File: config.mk
export PLATFORM = ihp-sg13g2
export DESIGN_NAME = ram_slot_arbiter_flat
export DESIGN_NICKNAME = d
export VERILOG_FILES = /design/src/rtl/ram_slot_arbiter_if.sv /design/src/rtl/ram_slot_arbiter.sv /design/src/flat_wrapper.sv
export SDC_FILE = /design/constraint.sdc
export NUM_CORES = 1
export LEC_CHECK = 0
export BUFFER_PORTS_ARGS = -buffer_cell sg13g2_buf_4
export CORE_ASPECT_RATIO = 1.25
export CORE_MARGIN = 20
export CORE_UTILIZATION = 45
export CTS_CLUSTER_DIAMETER = 120
export DETAILED_ROUTE_END_ITERATION = 10
export GPL_TIMING_DRIVEN = 0
export PLACE_DENSITY = 0.82
export SLEW_MARGIN = 0
export SYNTH_ARGS = -nofsm -noshare
export SYNTH_HDL_FRONTEND = slang
export SYNTH_SLANG_ARGS = --single-unit
File: constraint.sdc
create_clock -name clk -period 1.4 [get_ports clk]
set_input_delay 0 -clock clk [delete_from_list [all_inputs] [get_ports clk]]
set_output_delay 0 -clock clk [all_outputs]
set_load 0.005 [all_outputs]
File: src/rtl/ram_slot_arbiter_if.sv
// Bus bundle between the slot arbiter, its requesters, the video shifter and the shared RAM.
// slave = arbiter side, master = environment (requesters, video, RAM) side.
interface ram_slot_arbiter_if #(
  parameter int ADDR_W  = 14,
  parameter int LANES   = 3,
  parameter int LANE_W  = 2,
  parameter int NUM_REQ = 2
) ();
  logic [4:0]              slot_phase;
  logic [ADDR_W-1:0]       video_addr;
  logic [LANES*8-1:0]      video_data;
  logic                    video_load;
  logic [NUM_REQ-1:0]      req;
  logic [NUM_REQ*ADDR_W-1:0] req_addr;
  logic [NUM_REQ*LANE_W-1:0] req_lane;
  logic [NUM_REQ-1:0]      req_we;
  logic [NUM_REQ*2-1:0]    req_nib;
  logic [NUM_REQ*8-1:0]    req_wdata;
  logic [NUM_REQ-1:0]      grant;
  logic [NUM_REQ-1:0]      done;
  logic [7:0]              rdata;
  logic [ADDR_W-1:0]       ram_addr;
  logic [LANES*2-1:0]      ram_we;
  logic [LANES*8-1:0]      ram_wdata;
  logic [LANES*8-1:0]      ram_rdata;

  modport slave (
    output slot_phase, video_data, video_load, grant, done, rdata,
           ram_addr, ram_we, ram_wdata,
    input  video_addr, req, req_addr, req_lane, req_we, req_nib, req_wdata,
           ram_rdata
  );

  modport master (
    input  slot_phase, video_data, video_load, grant, done, rdata,
           ram_addr, ram_we, ram_wdata,
    output video_addr, req, req_addr, req_lane, req_we, req_nib, req_wdata,
           ram_rdata
  );
endinterface

File: src/rtl/ram_slot_arbiter.sv
// Time-sliced RAM controller: each slot is a fixed video word fetch followed by one
// arbitrated byte-lane access for a single requester.
module ram_slot_arbiter #(
  parameter int ADDR_W      = 14,
  parameter int LANES       = 3,
  parameter int LANE_W      = 2,
  parameter int NUM_REQ     = 2,
  parameter int SLOT_CYCLES = 12,
  parameter int VIDEO_LEN   = 6,
  parameter int ROUND_ROBIN = 0
) (
  input  logic              clk,
  input  logic              rst_n,
  ram_slot_arbiter_if.slave bus
);

  localparam int PH_W  = 5;
  localparam int IDX_W = (NUM_REQ > 1) ? $clog2(NUM_REQ) : 1;

  localparam logic [PH_W-1:0] PH_VCAP = PH_W'(1);
  localparam logic [PH_W-1:0] PH_ARB  = PH_W'(VIDEO_LEN - 1);
  localparam logic [PH_W-1:0] PH_WR   = PH_W'(VIDEO_LEN);
  localparam logic [PH_W-1:0] PH_RD   = PH_W'(VIDEO_LEN + 1);
  localparam logic [PH_W-1:0] PH_END  = PH_W'(SLOT_CYCLES - 1);

  logic [PH_W-1:0]      phase_q, phase_d;
  logic [NUM_REQ-1:0]   grant_q, grant_d;
  logic [NUM_REQ-1:0]   done_q, done_d;
  logic [IDX_W-1:0]     ptr_q, ptr_d;
  logic [LANES*8-1:0]   video_data_q, video_data_d;
  logic                 video_load_q, video_load_d;
  logic [7:0]           rdata_q, rdata_d;

  logic                 win_any;
  logic [IDX_W-1:0]     win_idx, cand;
  logic [NUM_REQ-1:0]   winner;
  logic [IDX_W-1:0]     g_idx;
  logic [ADDR_W-1:0]    g_addr;
  logic [LANE_W-1:0]    g_lane;
  logic                 g_we;
  logic [1:0]           g_nib;
  logic [7:0]           g_wdata;

  // Lanes at or beyond LANES read back as zero.
  function automatic logic [7:0] lane_byte(input logic [LANES*8-1:0] word,
                                           input logic [LANE_W-1:0]  lane);
    lane_byte = 8'h00;
    for (int l = 0; l < LANES; l++)
      if (lane == LANE_W'(l)) lane_byte = word[l*8 +: 8];
  endfunction

  // Search starts at the pointer in rotating mode, at requester 0 otherwise.
  always_comb begin
    win_any = 1'b0;
    win_idx = '0;
    cand    = '0;
    for (int k = 0; k < NUM_REQ; k++) begin
      cand = (ROUND_ROBIN != 0) ? IDX_W'((int'(ptr_q) + k) % NUM_REQ) : IDX_W'(k);
      if (!win_any && bus.req[cand]) begin
        win_any = 1'b1;
        win_idx = cand;
      end
    end
    winner = win_any ? (NUM_REQ'(1) << win_idx) : '0;
  end

  always_comb begin
    g_idx = '0;
    for (int i = 0; i < NUM_REQ; i++)
      if (grant_q[i]) g_idx = IDX_W'(i);
  end

  assign g_addr  = bus.req_addr[int'(g_idx)*ADDR_W +: ADDR_W];
  assign g_lane  = bus.req_lane[int'(g_idx)*LANE_W +: LANE_W];
  assign g_we    = bus.req_we[g_idx];
  assign g_nib   = bus.req_nib[int'(g_idx)*2 +: 2];
  assign g_wdata = bus.req_wdata[int'(g_idx)*8 +: 8];

  // State register
  always_ff @(posedge clk) begin
    if (!rst_n) begin
      phase_q      <= '0;
      grant_q      <= '0;
      done_q       <= '0;
      ptr_q        <= '0;
      video_data_q <= '0;
      video_load_q <= 1'b0;
      rdata_q      <= '0;
    end else begin
      phase_q      <= phase_d;
      grant_q      <= grant_d;
      done_q       <= done_d;
      ptr_q        <= ptr_d;
      video_data_q <= video_data_d;
      video_load_q <= video_load_d;
      rdata_q      <= rdata_d;
    end
  end

  // Next-state logic
  always_comb begin
    phase_d      = (phase_q == PH_END) ? '0 : phase_q + PH_W'(1);
    grant_d      = grant_q;
    ptr_d        = ptr_q;
    done_d       = (phase_q == PH_RD) ? grant_q : '0;
    video_load_d = (phase_q == PH_VCAP);
    video_data_d = (phase_q == PH_VCAP) ? bus.ram_rdata : video_data_q;
    rdata_d      = rdata_q;
    if (phase_q == PH_ARB) begin
      grant_d = winner;
      if (ROUND_ROBIN != 0 && win_any)
        ptr_d = (win_idx == IDX_W'(NUM_REQ - 1)) ? '0 : win_idx + IDX_W'(1);
    end else if (phase_q == PH_END) begin
      grant_d = '0;
    end
    if (phase_q == PH_RD && |grant_q)
      rdata_d = lane_byte(bus.ram_rdata, g_lane);
  end

  // Output logic; reset also masks a write already presented to the RAM this cycle.
  always_comb begin
    bus.ram_addr = (phase_q < PH_WR || grant_q == '0) ? bus.video_addr : g_addr;
    bus.ram_we   = '0;
    if (rst_n && phase_q == PH_WR && |grant_q && g_we)
      for (int l = 0; l < LANES; l++)
        if (g_lane == LANE_W'(l)) bus.ram_we[l*2 +: 2] = g_nib;
    bus.ram_wdata  = {LANES{g_wdata}};
    bus.slot_phase = phase_q;
    bus.grant      = grant_q;
    bus.done       = done_q;
    bus.rdata      = rdata_q;
    bus.video_data = video_data_q;
    bus.video_load = video_load_q;
  end

endmodule

File: src/flat_wrapper.sv
// flat-port wrapper written by rule: the top's interface ports become plain ports
module ram_slot_arbiter_flat 
#(
  parameter int ADDR_W      = 14,
  parameter int LANES       = 3,
  parameter int LANE_W      = 2,
  parameter int NUM_REQ     = 2,
  parameter int SLOT_CYCLES = 12,
  parameter int VIDEO_LEN   = 6,
  parameter int ROUND_ROBIN = 0
)
  (clk, rst_n, bus_slot_phase, bus_video_data, bus_video_load, bus_grant, bus_done, bus_rdata, bus_ram_addr, bus_ram_we, bus_ram_wdata, bus_video_addr, bus_req, bus_req_addr, bus_req_lane, bus_req_we, bus_req_nib, bus_req_wdata, bus_ram_rdata);
  ram_slot_arbiter_if #(.ADDR_W(ADDR_W), .LANES(LANES), .LANE_W(LANE_W), .NUM_REQ(NUM_REQ)) bus_i ();
  input  logic clk;
  input  logic rst_n;
  output wire logic [$bits(bus_i.slot_phase)-1:0] bus_slot_phase;
  output wire logic [$bits(bus_i.video_data)-1:0] bus_video_data;
  output wire logic [$bits(bus_i.video_load)-1:0] bus_video_load;
  output wire logic [$bits(bus_i.grant)-1:0] bus_grant;
  output wire logic [$bits(bus_i.done)-1:0] bus_done;
  output wire logic [$bits(bus_i.rdata)-1:0] bus_rdata;
  output wire logic [$bits(bus_i.ram_addr)-1:0] bus_ram_addr;
  output wire logic [$bits(bus_i.ram_we)-1:0] bus_ram_we;
  output wire logic [$bits(bus_i.ram_wdata)-1:0] bus_ram_wdata;
  input wire logic [$bits(bus_i.video_addr)-1:0] bus_video_addr;
  input wire logic [$bits(bus_i.req)-1:0] bus_req;
  input wire logic [$bits(bus_i.req_addr)-1:0] bus_req_addr;
  input wire logic [$bits(bus_i.req_lane)-1:0] bus_req_lane;
  input wire logic [$bits(bus_i.req_we)-1:0] bus_req_we;
  input wire logic [$bits(bus_i.req_nib)-1:0] bus_req_nib;
  input wire logic [$bits(bus_i.req_wdata)-1:0] bus_req_wdata;
  input wire logic [$bits(bus_i.ram_rdata)-1:0] bus_ram_rdata;
  assign bus_slot_phase = bus_i.slot_phase;
  assign bus_video_data = bus_i.video_data;
  assign bus_video_load = bus_i.video_load;
  assign bus_grant = bus_i.grant;
  assign bus_done = bus_i.done;
  assign bus_rdata = bus_i.rdata;
  assign bus_ram_addr = bus_i.ram_addr;
  assign bus_ram_we = bus_i.ram_we;
  assign bus_ram_wdata = bus_i.ram_wdata;
  assign bus_i.video_addr = bus_video_addr;
  assign bus_i.req = bus_req;
  assign bus_i.req_addr = bus_req_addr;
  assign bus_i.req_lane = bus_req_lane;
  assign bus_i.req_we = bus_req_we;
  assign bus_i.req_nib = bus_req_nib;
  assign bus_i.req_wdata = bus_req_wdata;
  assign bus_i.ram_rdata = bus_ram_rdata;
  ram_slot_arbiter #(.ADDR_W(ADDR_W), .LANES(LANES), .LANE_W(LANE_W), .NUM_REQ(NUM_REQ), .SLOT_CYCLES(SLOT_CYCLES), .VIDEO_LEN(VIDEO_LEN), .ROUND_ROBIN(ROUND_ROBIN)) u_core (.clk(clk), .rst_n(rst_n), .bus(bus_i));
endmodule
==> results of run 1 <==
[final cells by class]
| cell class | instances | area (um^2) | area share, % |
|---|---|---|---|
| plain buffers | 36 | 321.1 | 3.899 |
| inverters | 4 | 21.77 | 0.2643 |
| repair buffers | 221 | 3132 | 38.02 |
| tie cells | 42 | 304.8 | 3.700 |
| clock inverters | 6 | 32.66 | 0.3965 |
| clock buffers | 9 | 130.6 | 1.586 |
| flip-flops and latches | 42 | 2065 | 25.07 |
| multi-input cells | 204 | 2230 | 27.07 |
[synthesized netlist by cell type (all sizes together)]
cell and number:
a21o 1, a21oi 45, a22oi 8, and2 26, and3 2, buf 36
dfrbpq 42, inv 4, mux2 37, nand2 4, nand2b 2, nand3 6
nand3b 3, nand4 3, nor2 22, nor2b 23, nor3 2, nor4 2
o21ai 13, or2 1, tiehi 1, xnor2 2, xor2 2
[power breakdown]
group | internal [W] | total [W] | switching [W]
registers | 0.00169 | 0.00171 | 0.0000255
clock network | 0.000249 | 0.000530 | 0.000281
logic | 0.000388 | 0.000585 | 0.000197
total | 0.00233 | 0.00283 | 0.000503
[how the worst min path moves through the flow]
stage                       from                  end  cells after the start
6_report        bus_ram_rdata[6]  u_core.bus.rdata[6]                      3
3_3_place_gp          bus_req[0]  u_core.bus.grant[0]                      3
2_1_floorplan  bus_video_addr[0]      bus_ram_addr[0]                      2
3_5_place_dp          bus_req[0]  u_core.bus.grant[0]                      3
5_1_grt         bus_ram_rdata[7]  u_core.bus.rdata[7]                      3
4_1_cts         bus_ram_rdata[6]  u_core.bus.rdata[6]                      3
[cells by family after synthesis]
family,count (synthesis),synth area share [%]
AO/OA/AOI/OAI,67,13.67
XOR/XNOR,4,1.257
buffers and inverters,40,6.995
flip-flops,42,44.56
multiplexers,37,14.54
other,1,0.1572
AND/OR/NAND/NOR,96,18.82
[per-stage QoR]
stage                     instance area [um^2]  worst slack (ns)   TNS, ns  util (%)
after detailed placement                  7659           -0.1950    -3.179     77.42
final                                     8237           0.06973         0     83.27
after CTS                                 8165          0.006940         0     82.54
after global routing                      8237          -0.01028  -0.02603     83.27
after floorplan                           4915            0.3882         0         -
after global placement                    7528            0.1774         0     76.10
[layout by cell type (no fill, tap or decap), types with 2 or more instances in the layout]
master | synthesis | routed
buf_8 | 1 | 5
nor2b_1 | 23 | 23
xnor2_1 | 2 | 2
and2_1 | 26 | 26
buf_2 | 5 | 10
nand2_1 | 4 | 4
nand3_1 | 6 | 6
nor2_1 | 22 | 22
dfrbpq_2 | 0 | 4
tiehi | 1 | 42
dfrbpq_1 | 42 | 38
inv_1 | 4 | 10
a21oi_1 | 44 | 44
dlygate4sd3_1 | 0 | 16
a22oi_1 | 8 | 8
nand2b_1 | 2 | 2
nand4_1 | 3 | 3
and3_1 | 2 | 2
o21ai_1 | 13 | 13
buf_1 | 28 | 41
mux2_1 | 37 | 37
nand3b_1 | 3 | 3
xor2_1 | 2 | 2
buf_4 | 2 | 194
[sequential cells by signal, summed over array words and instances, names as in the netlist]
name / cells
u_core.bus.done: 2
u_core.bus.grant: 2
u_core.bus.rdata: 8
u_core.bus.slot_phase: 5
u_core.bus.video_data: 24
u_core.bus.video_load: 1
[worst reg2reg max path: cells and delay by family (launching register included)]
family,cells,stage delay (ns)
buffers and inverters,5,0.59
DFF,1,0.21
and+or+nand+nor,2,0.19
muxes,1,0.17
[repair_timing]
item                                    CTS  global route
setup buffers                             2             5
endpoints found under the setup margin   64            45
hold buffers                             15             1
endpoints found under the hold margin     9             1
gates resized for setup                  19             5
pin swaps                                 1             0
[layer usage]
| layer | vias up | GRT usage [%] | routed length [um] |
|---|---|---|---|
| Metal5 | - | 0 | 0 |
| Metal4 | 0 | 0 | 411 |
| Metal3 | 60 | 18.71 | 8118 |
| Metal2 | 1320 | 26.73 | 7574 |
| Metal1 | 1519 | - | - |
==> results.toml, run 1 <==
[status]
status = "completed"

[clocking]
cts_root_buf = "buf_4"
clock_path_buffers = 2
cts.clk_slew.worst_paths_ns = 0.04
cts.sinks = 42
cts_buffers = 9
htreeDepth = 3
tritoncts = "done"
clk_latency_ns = 0.22

[synth]
synth_area_leader_cell = "dfrbpq_1"
netlist_area_um2 = 4618
yosysTopAreaCellShare_pct = 44.56
syn_inst = 287
ys_ff_latch = 42
ys_types = 29
synthTopCellsByArea = "dfrbpq_1 (45%), mux2_1 (15%), a21oi_1 (8.6%)"
avgSynthCellArea_um2 = 16.09
ys_seq_area_share_pct = 44.56
yosysWarnings = 1

[critical_path]
crit_cells = 8
cp-endpoint = "bus_ram_addr[10]"
reg2reg_slack_ns = 0.12
cp_max_fo = 8
cp-end-kind = "output port"
cp_top_family = "buffers and inverters"
ff2ff_path_depth = 8
worstSetupPathType = "flop to output port"
cp_slowest_cell = "dfrbpq_1"
arrival_ns = 1.33
crit_path_frequent_cell = "buf_4"
r2r-start = "u_core.bus.slot_phase[0]"
cp_num_buf_inv = 4
cp_slowest_stage_delay_ns = 0.25
crit_path_cell_trace = "nand2_1 -> a21oi_2 -> buf_4 -> buf_1 -> buf_2 -> nor2_1 -> a21oi_1 -> buf_4"
r2r-end = "u_core.bus.video_data[10]"
required_ns = 1.40
crit_start = "u_core.bus.slot_phase[2]"
start_kind = "flop"

[timing]
max_clock_freq_mhz = 751.7
slew_violations = 0
tightest_slew_ns = 0.2741
min_period_ns = 1.330
period_share_pct = 95.02
final.setup_skew_ns = 0.004436
relSlewSlack_pct = 89.07
hold_viol = 0
holdWs_ns = 0.004531
setup_viol = 0
fanout_violations = 0

[cells_and_area]
nFillCells = 386
drive_above_1_share_pct = 38.30
nNetsFinal = 656
fin_cells = 564
antenna_cells = 0
area_delta_synth_final_pct = 78.39

[place]
placed_cells = 526
dpl.hpwl_mm = 13.90
numPortBuffers = 180
place.gp.congestion = 0.6823

[routing]
ant_nets = 0
routed_wl_mm = 16.10
drt-initial-drc-count = 148
wl_per_cell_um = 28.55
drc = 0
drt_first_pass_iters = 5
post_drt_via_cell_ratio = 5.140
vias = 2899

[die]
initial_utilization_pct = 46.68
die-area_um2 = 20020
die_y_um = 153.3
fp-row-count = 29
taps = 0
pin_count = 182
core_area_um2 = 9892
die_w_um = 130.6

[power_and_ir_drop]
finalPower_w = 0.002830
leakage_nw = 187.7
irDropWorstVdd_v = 0.006246
cellPowerDensity_nw_per_um2 = 343.5

[global_routing]
grt_max_degree = 9
grt_usage_pct = 11.12
grt_pass1_wl_mm = 23.83
grt_pass1_vias = 2951
gr-total-overflow = 0
antenna_found_initial = 0

[flow_run]
max-cap-violations = 0

[worst_hold_path]
holdCritPathClass = "input port to flop"
Note: power is estimated with default switching activity, not from simulation.
==> run 2, diff against run 1 <==
- CORE_UTILIZATION: 45 -> 25
- PLACE_DENSITY: 0.82 -> default
- PLACE_DENSITY_LB_ADDON: default -> 0.12
==> run 2 against run 1 <==
  * Worst hold slack better by 0.0063 ns
  * First-iteration DRC count decreased by 9.5%
  * Largest cell class unchanged
  * Utilization decreased by 38 points
  * Critical path depth shrank 1
==> results.toml, run 2 (same netlist as run 1, synthesis figures left out) <==
[cells_and_area]
final_common_cell = "buf_4"
layout_common_cells = "buf_4 (186), a21oi_1 (44), tiehi (42)"
largest_reg_flops = 24
drive_above_1_share_pct = 39.34
antenna_cells = 0
fin_cells = 549
nNetsFinal = 641
area_delta_synth_final_pct = 75.17

[clocking]
htreeDepth = 3
cts_root_buf = "buf_8"
clock_path_buffers = 2
cts.sinks = 42
cts.clk_slew.worst_paths_ns = 0.03
clk_latency_ns = 0.17
cts_buffers = 9
tritoncts = "done"

[global_routing]
grt_usage_pct = 7.312
grt_pass1_vias = 2961
gr-total-overflow = 0
antenna_found_initial = 0
grt_pass1_wl_mm = 24.13
grt_max_degree = 9

[critical_path]
cp-endpoint = "bus_ram_we[0]"
arrival_ns = 1.28
crit_cells = 7
r2r-start = "u_core.bus.slot_phase[0]"
cp_top_family = "buffers and inverters"
cp_slowest_cell = "dfrbpq_2"
crit_path_cell_trace = "buf_1 -> nor2b_1 -> a21o_1 -> buf_1 -> buf_2 -> nor2b_1 -> buf_4"
r2r-end = "u_core.bus.video_data[6]"
cp_max_fo = 8
reg2reg_slack_ns = 0.12
worstSetupPathType = "flop to output port"
crit_start = "u_core.bus.grant[1]"
ff2ff_path_depth = 8
cp-end-kind = "output port"
cp_num_buf_inv = 4
cp_slowest_stage_delay_ns = 0.20
required_ns = 1.40
start_kind = "flop"

[routing]
routed_wl_mm = 16.82
drc = 0
wl_per_cell_um = 30.63
metal3_wirelength_mm = 8.780
drt-initial-drc-count = 134
drt_first_pass_iters = 4
wl_metal2_mm = 7.984
post_drt_via_cell_ratio = 4.936
ant_nets = 0
vias = 2710
metal4_length_um = 49

[power_and_ir_drop]
power.switching_w = 0.0005672
swShare_pct = 18.19
irDropWorstVdd_v = 0.003010
pwr-share-seq_pct = 55.2
comb_power_share_pct = 18.0
p_int_w = 0.002550
leakage_nw = 681.1
pwr-share-clk_pct = 26.9
cellPowerDensity_nw_per_um2 = 385.5

[timing]
holdWs_ns = 0.01082
fanout_violations = 0
setup_viol = 0
worst_slack_ns = 0.1208
period_share_pct = 91.37
rsz0062_at_grt = "no"
final.setup_skew_ns = 0.003042
hold_viol = 0
min_period_ns = 1.279
max_clock_freq_mhz = 781.8
tightest_slew_ns = 0.2929
relSlewSlack_pct = 88.32
slew_violations = 0

[worst_hold_path]
holdCritPathClass = "input port to flop"

[flow_run]
max-cap-violations = 0

[die]
core_area_um2 = 17830
fp-row-count = 39
die-area_um2 = 31010
die_w_um = 161.6
taps = 0
die_y_um = 192.0
pin_count = 182
initial_utilization_pct = 25.90

[place]
numPortBuffers = 180
place.gp.congestion = 0.6212
placed_cells = 526
post-place-ws_ns = -0.2567
dpl.hpwl_mm = 14.37

[status]
status = "completed"
run 2: worst reg2reg max path: cells and delay by family, from the launching register on:
kind / cells / stage delay (ns)
buffers and inverters: 5 / 0.58
AND/OR/NAND/NOR: 2 / 0.22
flip-flops: 1 / 0.20
multiplexers: 1 / 0.16
run 2: cell type report:
type	instances	area [um^2]
buffer	36	312.1
clock buffer	9	212.3
clock inverter	6	32.66
fill	1072	9743
inverter	4	21.77
multi-input combinational	204	2230
sequential	42	2063
tie	42	304.8
timing repair buffer	206	2912
run 2: through the flow:
stage               TNS, ns  util, %  area, um^2  total power (W)
floorplan                 0        -        4915         0.001940
detailed placement   -5.751    42.95        7659         0.002290
finish                    0    45.36        8089         0.003118
global placement          0    42.22        7528         0.002271
global route              0    45.36        8089         0.003236
CTS                       0    45.00        8025         0.003145
run 2: worst min path at each step:
stage                      start             endpoint  cells after the start
2_1_floorplan  bus_video_addr[0]      bus_ram_addr[0]                      2
3_5_place_dp          bus_req[0]  u_core.bus.grant[0]                      3
3_3_place_gp          bus_req[0]  u_core.bus.grant[0]                      3
5_1_grt                    rst_n  u_core.bus.grant[1]                      3
6_report                   rst_n  u_core.bus.grant[0]                      3
4_1_cts                    rst_n  u_core.bus.grant[0]                      3
run 2: repair_timing:
item | 4_1_cts | 5_1_grt
endpoints found under the hold margin | 2 | 0
endpoints found under the setup margin | 63 | 47
resized for setup | 16 | 9
hold buffers | 2 | 0
setup buffers | 3 | 3
pin swaps | 2 | 2
gates cloned | 0 | 0
run 2: power by group through the flow:
stage | Sequential (W) | Clock, W | Combinational (W)
4_1_cts | 0.00172 | 0.000862 | 0.000564
5_1_grt | 0.00172 | 0.000903 | 0.000609
3_5_place_dp | 0.00173 | 0 | 0.000556
2_1_floorplan | 0.00173 | 0 | 0.000211
6_report | 0.00172 | 0.000837 | 0.000561
3_3_place_gp | 0.00173 | 0 | 0.000539
run 2: per-layer routing:
metal | share of wire (%) | GRT usage (%)
Metal2 | 47 | 16.60
Metal3 | 52 | 13.02
Metal4 | 0.29 | 0
Metal5 | 0 | 0
==> run 3, diff against run 2 <==
- CAP_MARGIN: default -> 20
- CORE_UTILIZATION: 25 -> 45
==> run 3 against run 2 <==
  * The flow now finishes with violations (negative hold slack)
  * First-iteration DRC count fell by 1.5%
  * Setup slack lost 0.029 ns
  * Die area down 35%
  * Critical endpoint is now bus_ram_addr[12]
  * Largest power group unchanged
==> results.toml, run 3 (same netlist as run 1, synthesis figures left out) <==
[die]
fp-row-count = 29
taps = 0
die_y_um = 153.3
pin_count = 182
core_area_um2 = 9892
die_w_um = 130.6
die-area_um2 = 20020
initial_utilization_pct = 46.68

[clocking]
cts.clk_slew.worst_paths_ns = 0.05
clk_latency_ns = 0.23
cts_buffers = 9
clock_path_buffers = 2
cts.sinks = 42
tritoncts = "done"
cts_root_buf = "buf_4"
htreeDepth = 3

[critical_path]
cp_max_fo = 8
r2r-start = "u_core.bus.slot_phase[3]"
arrival_ns = 1.31
worstSetupPathType = "flop to output port"
cp-end-kind = "output port"
r2r-end = "u_core.bus.video_data[6]"
reg2reg_slack_ns = 0.11
start_kind = "flop"
required_ns = 1.40
ff2ff_path_depth = 7

[routing]
drc = 0
vias = 2947
ant_nets = 0
wl_per_cell_um = 28.37
drt_first_pass_iters = 4
routed_wl_mm = 16.06
drt-initial-drc-count = 132
post_drt_via_cell_ratio = 5.207

[cells_and_area]
fin_cells = 566
nNetsFinal = 658
nFillCells = 379
final_common_cell = "buf_4"
area_delta_synth_final_pct = 80.00
layout_common_cells = "buf_4 (195), a21oi_1 (44), tiehi (42)"
antenna_cells = 0
drive_above_1_share_pct = 39.40
design_area_um2 = 8312
largest_reg_flops = 24

[global_routing]
grt_usage_pct = 11.01
antenna_found_initial = 0
gr-total-overflow = 0
grt_pass1_wl_mm = 23.55
grt_pass1_vias = 2980
grt_max_degree = 9

[timing]
holdWs_ns = -0.005918
tightest_slew_ns = 0.2660
min_period_ns = 1.308
period_share_pct = 93.46
fanout_violations = 0
setup_viol = 0
final.setup_skew_ns = 0.009098
max_clock_freq_mhz = 764.3
hold_viol = 1
tns_ns = 0
slew_violations = 0
relSlewSlack_pct = 89.39

[power_and_ir_drop]
irDropWorstVdd_v = 0.005180
leakage_nw = 187.8
cellPowerDensity_nw_per_um2 = 342.2

[worst_hold_path]
min_path_cells = 3
hold_start = "bus_ram_rdata[23]"
min_to = "u_core.bus.rdata[7]"
holdCritPathClass = "input port to flop"

[place]
place.gp.congestion = 0.6749
placed_cells = 526
place_area_um2 = 7659
numPortBuffers = 180
dpl.hpwl_mm = 13.46

[status]
violations = "negative hold slack"
status = "complete, but fails checks"

[flow_run]
max-cap-violations = 0
run 3: through the flow:
| stage | utilization, % | total power, W | worst slack (ns) |
|---|---|---|---|
| 2_1_floorplan | - | 0.001940 | 0.3882 |
| 3_3_place_gp | 76.10 | 0.002255 | 0.1682 |
| 3_5_place_dp | 77.42 | 0.002281 | -0.1732 |
| 4_1_cts | 83.13 | 0.002841 | 0.009028 |
| 5_1_grt | 84.02 | 0.002944 | -0.02173 |
| 6_report | 84.02 | 0.002844 | 0.09161 |
run 3: worst max-delay path, stage by stage (launching register included):
cell and delay [ns]:
dfrbpq_1 0.27, nand2_1 0.14, a21oi_2 0.10, buf_4 0.13
buf_1 0.12, buf_8 0.11, nor2_1 0.03, a21oi_1 0.07
buf_4 0.11
run 3: what timing repair did:
item                       in CTS  in global routing
gates resized for setup        18                 15
pin swaps                       1                  3
hold endpoints to repair        9                  0
setup buffers                   3                  5
setup endpoints to repair      55                 53
hold buffers                   18                  0
run 3: worst max path at each step:
stage                                 to  cells after the start                      from
3_3_place_gp         u_core.bus.rdata[3]                      4  u_core.bus.slot_phase[1]
2_1_floorplan  u_core.bus.video_data[10]                      6  u_core.bus.slot_phase[3]
3_5_place_dp           bus_ram_wdata[19]                      9       u_core.bus.grant[1]
6_report                bus_ram_addr[12]                      8  u_core.bus.slot_phase[2]
5_1_grt                  bus_ram_addr[9]                      8  u_core.bus.slot_phase[2]
4_1_cts        u_core.bus.video_data[15]                      8  u_core.bus.slot_phase[0]
run 3: layer usage:
metal	vias up	track usage, %	wire (um)
Metal5	-	0	0
Metal4	0	0.2370	371
Metal3	72	17.14	7363
Metal2	1349	28.13	8321
Metal1	1526	-	-
run 3: where the power goes:
| part | total [W] | internal, W | switching (W) |
|---|---|---|---|
| sequential | 0.00171 | 0.00169 | 0.0000255 |
| combinational | 0.000590 | 0.000392 | 0.000198 |
| clock | 0.000539 | 0.000249 | 0.000290 |
| total | 0.00284 | 0.00233 | 0.000513 |
run 3: final cells by class:
class	instances	area [um^2]	share of cell area, %
Tie cell	42	304.8	3.667
Multi-Input combinational cell	204	2237	26.92
Timing Repair Buffer	223	3197	38.46
Sequential cell	42	2065	24.84
Clock inverter	6	32.66	0.3929
Clock buffer	9	130.6	1.572
Inverter	4	21.77	0.2620
Buffer	36	323.0	3.886
